File: config.mk
export PLATFORM = ihp-sg13g2
export DESIGN_NAME = sram_arbiter
export DESIGN_NICKNAME = d
export VERILOG_FILES = /design/src/rtl/sram_arbiter_pkg.sv /design/src/rtl/sram_arbiter.sv
export SDC_FILE = /design/constraint.sdc
export NUM_CORES = 1
export LEC_CHECK = 0
export ABC_CLOCK_PERIOD_IN_PS = 1450
export BUFFER_PORTS_ARGS = -buffer_cell sg13g2_buf_2
export CAP_MARGIN = 0
export CORE_AREA = 17 17 121 150
export DETAILED_ROUTE_END_ITERATION = 10
export DIE_AREA = 0 0 138 167
export PLACE_DENSITY_LB_ADDON = 0.25
export RECOVER_POWER = 25
export SYNTH_ARGS = -nofsm -noshare
export SYNTH_HDL_FRONTEND = slang
export SYNTH_SLANG_ARGS = --single-unit
File: constraint.sdc
create_clock -name clk -period 1.45 [get_ports clk]
set_clock_uncertainty 0.15 [all_clocks]
set_input_delay 0.0725 -clock clk [delete_from_list [all_inputs] [get_ports clk]]
set_output_delay 0.0725 -clock clk [all_outputs]
set_load 0.01 [all_outputs]
File: src/rtl/sram_arbiter_pkg.sv
// Shared state encoding and requester IDs for the two-port SRAM arbiter.
package sram_arbiter_pkg;

  typedef enum logic [1:0] {
    IDLE   = 2'd0,
    SETUP  = 2'd1,
    STROBE = 2'd2,
    HOLD   = 2'd3
  } arbState_t;

  localparam logic REQ_JTAG = 1'b0;
  localparam logic REQ_CORE = 1'b1;

endpackage

File: src/rtl/sram_arbiter.sv
// Arbitrates JTAG and core accesses onto one asynchronous SRAM port using a
// SETUP/STROBE/HOLD cycle; every SRAM pin and ack comes straight from a flop.
module sram_arbiter
  import sram_arbiter_pkg::*;
#(
  parameter int STROBE_CYCLES = 1
) (
  input  logic        clk,
  input  logic        rstn,
  input  logic        jtag_req,
  input  logic        jtag_wr,
  input  logic [15:0] jtag_addr,
  input  logic [15:0] jtag_wdata,
  output logic        jtag_ack,
  output logic [15:0] jtag_rdata,
  input  logic        core_req,
  input  logic        core_wr,
  input  logic [15:0] core_addr,
  input  logic [15:0] core_wdata,
  output logic        core_ack,
  output logic [15:0] core_rdata,
  input  logic        pause,
  output logic [15:0] sram_addr,
  output logic [15:0] sram_wdata,
  output logic        sram_data_oe,
  input  logic [15:0] sram_rdata,
  output logic        sram_wr,
  output logic        sram_en,
  output logic        busy
);

  localparam logic [3:0] STROBE_LOAD = 4'(STROBE_CYCLES);

  arbState_t   stateReg, stateNext;
  logic [3:0]  cntReg, cntNext;
  logic        lastGrantReg, ownerReg;
  logic        wrLatchReg;
  logic [15:0] addrLatchReg, wdataLatchReg;
  logic        grant, grantId;
  logic        wrNext;
  logic [15:0] addrNext, wdataNext;
  logic        captureRead;

  always_comb begin
    stateNext = stateReg;
    cntNext   = cntReg;
    grant     = 1'b0;
    grantId   = REQ_JTAG;
    case (stateReg)
      IDLE: begin
        // A paused core is never eligible, so a tie always means pause = 0.
        if (jtag_req && core_req && !pause) begin
          grant   = 1'b1;
          grantId = (lastGrantReg == REQ_JTAG) ? REQ_CORE : REQ_JTAG;
        end else if (jtag_req) begin
          grant   = 1'b1;
          grantId = REQ_JTAG;
        end else if (core_req && !pause) begin
          grant   = 1'b1;
          grantId = REQ_CORE;
        end
        if (grant) stateNext = SETUP;
      end
      SETUP: begin
        stateNext = STROBE;
        cntNext   = STROBE_LOAD;
      end
      STROBE: begin
        if (cntReg <= 4'd1) stateNext = HOLD;
        else                cntNext   = cntReg - 4'd1;
      end
      HOLD:    stateNext = IDLE;
      default: stateNext = IDLE;
    endcase

    wrNext    = wrLatchReg;
    addrNext  = addrLatchReg;
    wdataNext = wdataLatchReg;
    if (grant) begin
      wrNext    = (grantId == REQ_JTAG) ? jtag_wr    : core_wr;
      addrNext  = (grantId == REQ_JTAG) ? jtag_addr  : core_addr;
      wdataNext = (grantId == REQ_JTAG) ? jtag_wdata : core_wdata;
    end
    captureRead = (stateReg == STROBE) && (stateNext == HOLD) && !wrLatchReg;
  end

  // Pins are registered from the next state so they line up with the state.
  always_ff @(posedge clk) begin
    if (!rstn) begin
      stateReg      <= IDLE;
      cntReg        <= 4'd0;
      lastGrantReg  <= REQ_CORE;
      ownerReg      <= REQ_JTAG;
      wrLatchReg    <= 1'b0;
      addrLatchReg  <= 16'd0;
      wdataLatchReg <= 16'd0;
      sram_en       <= 1'b0;
      sram_wr       <= 1'b0;
      sram_data_oe  <= 1'b0;
      sram_addr     <= 16'd0;
      sram_wdata    <= 16'd0;
      jtag_ack      <= 1'b0;
      core_ack      <= 1'b0;
      jtag_rdata    <= 16'd0;
      core_rdata    <= 16'd0;
    end else begin
      stateReg      <= stateNext;
      cntReg        <= cntNext;
      wrLatchReg    <= wrNext;
      addrLatchReg  <= addrNext;
      wdataLatchReg <= wdataNext;
      if (grant) begin
        ownerReg     <= grantId;
        lastGrantReg <= grantId;
      end
      sram_en      <= (stateNext != IDLE);
      sram_wr      <= (stateNext == STROBE) && wrNext;
      sram_data_oe <= (stateNext != IDLE) && wrNext;
      sram_addr    <= addrNext;
      sram_wdata   <= wdataNext;
      jtag_ack     <= (stateNext == HOLD) && (ownerReg == REQ_JTAG);
      core_ack     <= (stateNext == HOLD) && (ownerReg == REQ_CORE);
      if (captureRead && ownerReg == REQ_JTAG) jtag_rdata <= sram_rdata;
      if (captureRead && ownerReg == REQ_CORE) core_rdata <= sram_rdata;
    end
  end

  assign busy = (stateReg != IDLE);

endmodule

==> results.json, run 1 <==
{
  "metal4_length_mm": 1.41,
  "cts.sinks": 78,
  "setup_tns_ps": 0,
  "maxCapViolations": 0,
  "cp_max_fo": 8,
  "worstMarginPinSlew_ps": 271,
  "design_area_um2": 10500,
  "worstPathRequired_ps": 1510,
  "min_period_over_period": 0.952,
  "power_mw": 5.44,
  "drc_errors": 0,
  "drt_pre_antenna_iters": 5,
  "numCtsBuffers": 17,
  "cp-start-kind": "primary input",
  "finalHoldViolations": 0,
  "grt_pass1_vias": 4153,
  "ys_ff_latch": 78,
  "antenna_cells": 0,
  "status": "finished with violations",
  "h-tree-depth": 4,
  "multi_input_area_um2": 2510,
  "cts_buffer_depth": 2,
  "synth_area_um2": 6610,
  "syn_area_per_cell_um2": 16.6,
  "syn-instance-count": 398,
  "arrival_ps": 1440,
  "fmax_mhz": 725,
  "crit_type": "primary input to register",
  "die_h_um": 167,
  "synthDistinctLibCells": 29,
  "place_ws_ps": 130,
  "rsz0062_at_grt": "no",
  "crit-reg2reg-launch": "stateReg[0]",
  "tritoncts": "done",
  "drt-wirelength-per-cell_um": 26.3,
  "vias": 4200,
  "yosysSeqAreaShare": 0.578,
  "synth_top_area_share": 0.578,
  "syn_to_final_growth_pct": 58.8,
  "cellPowerDensity_nw_per_um2": 518,
  "viasPerCell": 5.57,
  "drtIter0Drc": 399,
  "io_buffers": 156,
  "hold_class": "primary input to register",
  "rows": 34,
  "synth.area.top_cells": "dfrbpq_1, a21oi_1, nand2_1, nand2b_1, o21ai_1",
  "wl_mm": 19.9,
  "slew_headroom": 0.892,
  "endpoint_kind": "register",
  "crit_start": "core_req",
  "grt_first_pass_wirelength_mm": 30.1,
  "gp_congestion": 0.600,
  "power.leakage_nw": 274,
  "clk_pin_slew_ps": 30,
  "antenna_left": 0,
  "dieArea_um2": 23000,
  "violations": "max-fanout violations",
  "regArea_um2": 3820,
  "grt_max_degree": 17,
  "initial_core_util": 0.496,
  "drv_fanout": 1,
  "finalMaxSlewViolations": 0,
  "grtUsageTotal": 0.118,
  "n_tap_cell": 0,
  "vdd_drop_max_mv": 4.58,
  "io_pins": 157,
  "dp_hpwl_mm": 12.7,
  "root_buffer": "buf_4",
  "yosys_warnings": 1,
  "antenna_found_initial": 0,
  "place_area_um2": 8730,
  "worst_slack_ps": 70.2,
  "worstHoldStart": "pause",
  "core_region_area_um2": 13300,
  "clk_latency_ps": 330,
  "synth_area_leader_cell": "dfrbpq_1",
  "setup_viol": 0,
  "final_net_count": 841,
  "drive_gt1_frac": 0.196,
  "finalCriticalPeriod_ps": 1380,
  "dieWidth_um": 138,
  "n_fill_cell": 487,
  "grt_overflow_total": 0,
  "metal2_length_mm": 10.3,
  "metal3_length_mm": 8.16
}
[critical path, cell delays in order]
cell	delay, ps
dlygate4sd3_1	370
buf_2	90
nand2b_1	140
nor2_1	140
buf_8	120
o21ai_1	50
dlygate4sd3_1	380
a21oi_1	80
[placed cells by master, fill, tap and decap left out]
cell / netlist / final
buf_2: 4 / 124
a21oi_1: 99 / 99
dlygate4sd3_1: 0 / 87
dfrbpq_1: 78 / 78
tiehi: 1 / 78
buf_1: 24 / 76
nand2_1: 69 / 69
nand2b_1: 38 / 38
o21ai_1: 37 / 37
buf_8: 0 / 18
nor2_1: 10 / 10
inv_1: 5 / 7
and2_1: 4 / 4
nor4_1: 4 / 4
nor3_1: 3 / 3
nor2b_1: 2 / 2
nor3_2: 2 / 2
a22oi_1: 2 / 2
nand3_1: 2 / 2
a221oi_1: 2 / 2
buf_4: 2 / 2
or2_2: 0 / 1
a21oi_2: 1 / 1
nand3b_1: 1 / 1
a21o_1: 1 / 1
or4_1: 1 / 1
nand4_1: 1 / 1
and3_1: 1 / 1
or3_1: 1 / 1
and4_1: 1 / 1
mux2_1: 1 / 1
[where the power goes]
group	internal, mW	switching (mW)	total (mW)
combinational	0.406	0.422	0.828
clock	0.835	0.558	1.39
sequential	3.14	0.0783	3.22
[repair_timing]
item	4_1_cts	5_1_grt
setup buffers	0	0
endpoints found under the hold margin	74	0
gates resized for setup	0	1
hold buffers	87	0
setup endpoints to repair	0	5
[stage by stage]
stage / util / instances / hold WS (ps)
floorplan: - / 475 / 24.3
finish: 0.787 / 754 / 47.0
detailed placement: 0.655 / 648 / 91.2
global route: 0.787 / 754 / 58.3
CTS: 0.792 / 754 / 29.1
global placement: 0.655 / 648 / 90.3
[state kept, by name, summed over array words and instances (netlist names), 2 cells and up]
name           count
cntReg             4
jtag_rdata        16
wdataLatchReg     16
core_rdata        16
stateReg           2
addrLatchReg      16
[Yosys cell counts, drive strengths merged]
cell type and count:
or2 1, o21ai 37, and3 1, and2 4, buf 30, nand3 2, a22oi 2, mux2 1
a221oi 2, dfrbpq 78, inv 5, nand2b 38, or3 1, nand2 69, nand4 1, a21oi 100
tiehi 1, nor2 10, and4 1, nor4 4, a21o 1, nor2b 2, or4 1, nor3 5
nand3b 1
[area by class of cell]
cell class | count | area share
Clock buffer | 17 | 0.0374
Inverter | 5 | 0.00259
Multi-Input combinational cell | 284 | 0.240
Tie cell | 78 | 0.0540
Sequential cell | 78 | 0.364
Timing Repair Buffer | 290 | 0.301
Clock inverter | 2 | 0.00104
[path summary, 6_finish.rpt]
| path | to | slack, ps | cells after the start |
|---|---|---|---|
| worst max register to register | addrLatchReg[15] | 90 | 6 |
| worst min register to register | jtag_rdata[10] | 150 | 2 |
| worst max-delay path | wdataLatchReg[11] | 70 | 8 |
| worst min-delay path | sram_data_oe | 50 | 6 |
[cells by family (layout without fill, tap and decap cells)]
family                 Yosys count  after routing  share of synthesized area
DFF                             78             78                      0.578
AOI/OAI and AO/OA              142            142                      0.199
and+or+nand+nor                141            141                      0.179
muxes                            1              1                    0.00275
buffers and inverters           35            314                     0.0404
other                            1             78                    0.00110
[layer usage]
| layer | global-route usage | share of wire |
|---|---|---|
| Metal5 | 0 | 0.0011 |
| Metal4 | 0.00722 | 0.071 |
| Metal3 | 0.165 | 0.41 |
| Metal2 | 0.321 | 0.52 |
(Power assumes the default switching activity.)
==> run 2, diff against run 1 <==
Settings changed: ABC_AREA set to 1, CORE_AREA 17 17 121 150 to 17 17 123 152, DIE_AREA 0 0 138 167 to 0 0 140 169.
==> run 2 against run 1 <==
Net effect:
- the run still ends with max-fanout violations unresolved
- critical endpoint is now ownerReg
- sequential power is essentially flat
- count of clock-buffer cells in the layout stayed put
- global-route usage is 0.25 points lower
- wire length decreased by 1.7%
- largest cell class unchanged
- cell area increased by 1.8%
- hold slack lost 27 ps
==> results.json, run 2 <==
{
  "status": "finished with violations",
  "violations": "max-fanout violations",
  "yosys_warnings": 1,
  "cts.sinks": 78,
  "antenna_left": 0,
  "tritoncts": "done",
  "rows": 35,
  "clk_pin_slew_ps": 30,
  "slew_headroom": 0.914,
  "synth_commonest_cells": "nand2_1, dfrbpq_1, nor2_1",
  "finalHoldViolations": 0,
  "syn_area_per_cell_um2": 15.1,
  "drc_errors": 0,
  "crit_path_max_incr_delay_ps": 420,
  "synthFlopType": "dfrbpq_1",
  "dieWidth_um": 140,
  "cellPowerDensity_nw_per_um2": 514,
  "path_cells": "nor2_2 > nand3_1 > buf_1 > dlygate4sd3_1 > a21oi_1",
  "syn-instance-count": 463,
  "vias": 4312,
  "power.leakage_nw": 298,
  "synth_area_um2": 7000,
  "ys_ff_latch": 78,
  "initial_core_util": 0.501,
  "drive_gt1_frac": 0.189,
  "gp_congestion": 0.564,
  "io_buffers": 156,
  "yosysMostFrequentCell": "nand2_1",
  "worstMarginPinSlew_ps": 217,
  "synth_top_area_share": 0.546,
  "grt_util_metal4": 0.0164,
  "final_net_count": 905,
  "endpoint_kind": "register",
  "grt_use_metal3": 0.163,
  "antenna_found_initial": 0,
  "maxCapViolations": 0,
  "grt_pass1_vias": 4393,
  "io_pins": 157,
  "grtUsageTotal": 0.116,
  "dieArea_um2": 23700,
  "drt_pre_antenna_iters": 4,
  "min_period_over_period": 0.942,
  "cts_buffer_depth": 2,
  "grt_overflow_total": 0,
  "drv_fanout": 1,
  "vdd_drop_max_mv": 6.25,
  "fmax_mhz": 732,
  "worstPathRequired_ps": 1500,
  "grt_first_pass_wirelength_mm": 30.5,
  "busiest_layer": "Metal2",
  "final_common_cell": "buf_2",
  "drtIter0Drc": 299,
  "finalCriticalPeriod_ps": 1370,
  "clk_latency_ps": 330,
  "arrival_ps": 1420,
  "synth_area_leader_cell": "dfrbpq_1",
  "finalMaxSlewViolations": 0,
  "cp_slowest_cell": "dlygate4sd3_1",
  "syn_to_final_growth_pct": 52.6,
  "numCtsBuffers": 17,
  "drt-wirelength-per-cell_um": 23.9,
  "viasPerCell": 5.27,
  "n_tap_cell": 0,
  "cp-start-kind": "register",
  "cp_max_fo": 5,
  "rsz0062_at_grt": "no",
  "dp_hpwl_mm": 12.9,
  "cts_setup_buffers": 0,
  "setup_viol": 0,
  "synthDistinctLibCells": 23,
  "die_h_um": 169,
  "synth.area.top_cells": "dfrbpq_1, nand2_1, nor2_1, a21oi_1, inv_1",
  "hold_class": "primary input to register",
  "crit_type": "register to register",
  "setup_tns_ps": 0,
  "root_buffer": "buf_4",
  "yosysSeqAreaShare": 0.546,
  "layout_common_cells": "buf_2, nand2_1, dlygate4sd3_1",
  "use_metal2": 0.302,
  "h-tree-depth": 4,
  "n_fill_cell": 563,
  "power_mw": 5.49,
  "wl_mm": 19.5,
  "grt_max_degree": 17,
  "antenna_cells": 0,
  "core_region_area_um2": 14000
}
-- run 2: cell count changes after synthesis, sizes merged, moves of 30 or more --
| cell | previous run | this run |
|---|---|---|
| a21oi | 100 | 52 |
| nor3 | 5 | 35 |
| nand2b | 38 | 2 |
| inv | 5 | 60 |
| nor2 | 10 | 76 |
-- run 2: cell families after synthesis --
family | Yosys count | share of synthesized area
simple gates | 231 | 0.262
buf+inv | 87 | 0.104
flops | 78 | 0.546
compound gates | 65 | 0.0850
xor+xnor | 1 | 0.00207
other cells | 1 | 0.00104
-- run 2: final cells by class --
type	count	area, um^2	share of cell area
sequential	78	3820	0.358
timing repair buffer	286	3110	0.291
multi-input combinational	297	2440	0.229
tie	78	566	0.0530
clock buffer	17	392	0.0367
inverter	60	339	0.0318
clock inverter	2	10.9	0.00102
-- run 2: where the power goes --
part	switching [mW]	total (mW)	internal, mW
Sequential	0.0662	3.22	3.15
Combinational	0.452	0.872	0.420
Clock	0.571	1.41	0.835
Total	1.09	5.49	4.40
-- run 2: stage by stage --
step	utilization	setup slack, ps	instance area (um^2)	cells	hold slack (ps)
4_1_cts	0.769	90.4	10700	818	2.13
2_1_floorplan	-	387	7560	540	32.4
3_5_place_dp	0.641	169	8960	714	103
3_3_place_gp	0.641	188	8960	714	100
5_1_grt	0.765	12.5	10700	818	13.7
6_report	0.765	83.9	10700	818	20.5
-- run 2: per-layer routing --
metal	routed length, um	vias up
Metal1	-	2155
Metal2	10300	1973
Metal3	7840	174
Metal4	1330	10
Metal5	41	-
-- run 2: final timing paths --
path	slack (ps)	end	from	cells after the start
setup reg to reg	80	ownerReg	stateReg[0]	5
setup / recovery	80	ownerReg	stateReg[0]	5
hold reg to reg	130	jtag_ack	ownerReg	1
hold / removal	20	lastGrantReg	jtag_req	5
-- run 2: worst max-delay path: cells and delay by family (launching register included) --
family / cells / cell delay, ps
AOI/OAI and AO/OA: 1 / 80
buffers and inverters: 2 / 540
DFF: 1 / 200
and+or+nand+nor: 2 / 270
-- run 2: timing repair --
action,4_1_cts,5_1_grt
endpoints found under the hold margin,73,0
endpoints found under the setup margin,0,0
resized for setup,0,0
hold buffers,85,0
==> run 3, diff against run 2 <==
Settings changed: RECOVER_POWER 25 to not set.
==> run 3 against run 2 <==
Net effect:
- the flow still finishes with violations (max-fanout violations)
- first-iteration DRC count fell by 7.0%
- critical path type unchanged
- setup slack lost 3.2 ps
- cell area grew 0.63%
- largest power group unchanged
- combinational power is 2% higher
- power increased by 0.40%
- utilization up 0.48 points
- non-clock buffer count unchanged
- count of clock-buffer cells in the layout stayed put
- via count is 0.88% lower
- wire length increased by 0.48%
- hold slack got worse by 15 ps
- sequential share of layout area is 0.22 points lower
==> results.json, run 3 (same netlist as run 2, synthesis figures left out) <==
{
  "cp_max_fo": 5,
  "setup_tns_ps": 0,
  "slew_headroom": 0.916,
  "finalHoldViolations": 0,
  "p_int_mw": 4.42,
  "antenna_left": 0,
  "final_net_count": 905,
  "io_buffers": 156,
  "worstMarginPinSlew_ps": 210,
  "pwr-share-clk": 0.256,
  "endpoint_kind": "register",
  "drive_gt1_frac": 0.235,
  "antenna_cells": 0,
  "dp_hpwl_mm": 12.9,
  "io_pins": 157,
  "violations": "max-fanout violations",
  "die_h_um": 169,
  "numCtsBuffers": 17,
  "power_mw": 5.52,
  "drt_pre_antenna_iters": 4,
  "vias": 4274,
  "sequentialPowerShare": 0.583,
  "fmax_mhz": 730,
  "wl_mm": 19.6,
  "final_common_cell": "buf_2",
  "cts.sinks": 78,
  "n_tap_cell": 0,
  "rsz0062_at_grt": "no",
  "gp_congestion": 0.564,
  "tritoncts": "done",
  "drt-wirelength-per-cell_um": 24.0,
  "grt_overflow_total": 0,
  "vdd_drop_max_mv": 6.15,
  "grt_max_degree": 17,
  "grt_first_pass_wirelength_mm": 30.5,
  "core_region_area_um2": 14000,
  "drtIter0Drc": 278,
  "dieArea_um2": 23700,
  "power.share.switching": 0.198,
  "dieWidth_um": 140,
  "min_period_over_period": 0.944,
  "clk_pin_slew_ps": 30,
  "grt_pass1_vias": 4393,
  "syn_to_final_growth_pct": 53.6,
  "cts_setup_buffers": 0,
  "n_fill_cell": 543,
  "finalCriticalPeriod_ps": 1370,
  "finalMaxSlewViolations": 0,
  "place_ws_ps": 169,
  "h-tree-depth": 4,
  "arrival_ps": 1430,
  "worst_slack_ps": 80.7,
  "worstPathRequired_ps": 1510,
  "cellPowerDensity_nw_per_um2": 513,
  "pwr-share-comb": 0.161,
  "cts_buffer_depth": 2,
  "setup_viol": 0,
  "antenna_found_initial": 0,
  "status": "finished with violations",
  "power.leakage_nw": 300,
  "crit_type": "register to register",
  "rows": 35,
  "viasPerCell": 5.22,
  "drv_fanout": 1,
  "layout_common_cells": "buf_2, nand2_1, dlygate4sd3_1",
  "drc_errors": 0,
  "hold_class": "primary input to register",
  "initial_core_util": 0.501,
  "grtUsageTotal": 0.116,
  "switchingPower_mw": 1.09,
  "clk_latency_ps": 330,
  "maxCapViolations": 0,
  "cp-start-kind": "register",
  "root_buffer": "buf_4"
}
[run 3: cell count changes in the layout (fill, tap and decap cells not counted)]
cell | previous run | this run
buf_1 | 75 | 38
buf_2 | 123 | 160
[run 3: metal layers]
layer / global-route usage / vias up / wire length (um)
Metal3: 0.163 / 147 / 7940
Metal5: 0 / - / 0
Metal4: 0.0164 / 0 / 1260
Metal1: - / 2153 / -
Metal2: 0.302 / 1974 / 10400
[run 3: final timing paths]
path | from | end | slack [ps] | depth (start not counted)
worst max-delay path | stateReg[0] | ownerReg | 80 | 5
worst min-delay path | jtag_req | addrLatchReg[6] | 6 | 5
worst max register to register | stateReg[0] | ownerReg | 80 | 5
worst min register to register | ownerReg | jtag_ack | 130 | 1
[run 3: through the flow]
stage,cell area (um^2),hold slack [ps],utilization,std cells
floorplan,7560,32.4,-,540
global placement,8960,100,0.641,714
detailed placement,8960,103,0.641,714
CTS,10700,2.13,0.769,818
global route,10700,13.4,0.769,818
finish,10700,5.98,0.769,818
[run 3: area by class of cell]
cell class / count / area, um^2 / area share
clock buffer: 17 / 392 / 0.0365
clock inverter: 2 / 10.9 / 0.00101
inverter: 60 / 339 / 0.0316
multi-input combinational: 297 / 2440 / 0.227
sequential: 78 / 3820 / 0.356
tie: 78 / 566 / 0.0527
timing repair buffer: 286 / 3180 / 0.296
[run 3: repair_timing]
item	4_1_cts	5_1_grt
resized for setup	0	0
hold buffers	85	0
hold endpoints to repair	73	0
[run 3: critical path, cell delays in order (launching register included)]
cell and delay [ps]:
dfrbpq_1 200, nor2_2 140, nand3_1 130, buf_1 120
dlygate4sd3_1 420, a21oi_1 80
[run 3: power by group through the flow]
stage                     sequential (mW)  combinational [mW]  clock, mW
after CTS                            3.22               0.856       1.42
after global routing                 3.23               0.971       1.52
after floorplan                      3.26               0.383          0
final                                3.22               0.887       1.41
after global placement               3.24               0.696          0
after detailed placement             3.25               0.711          0
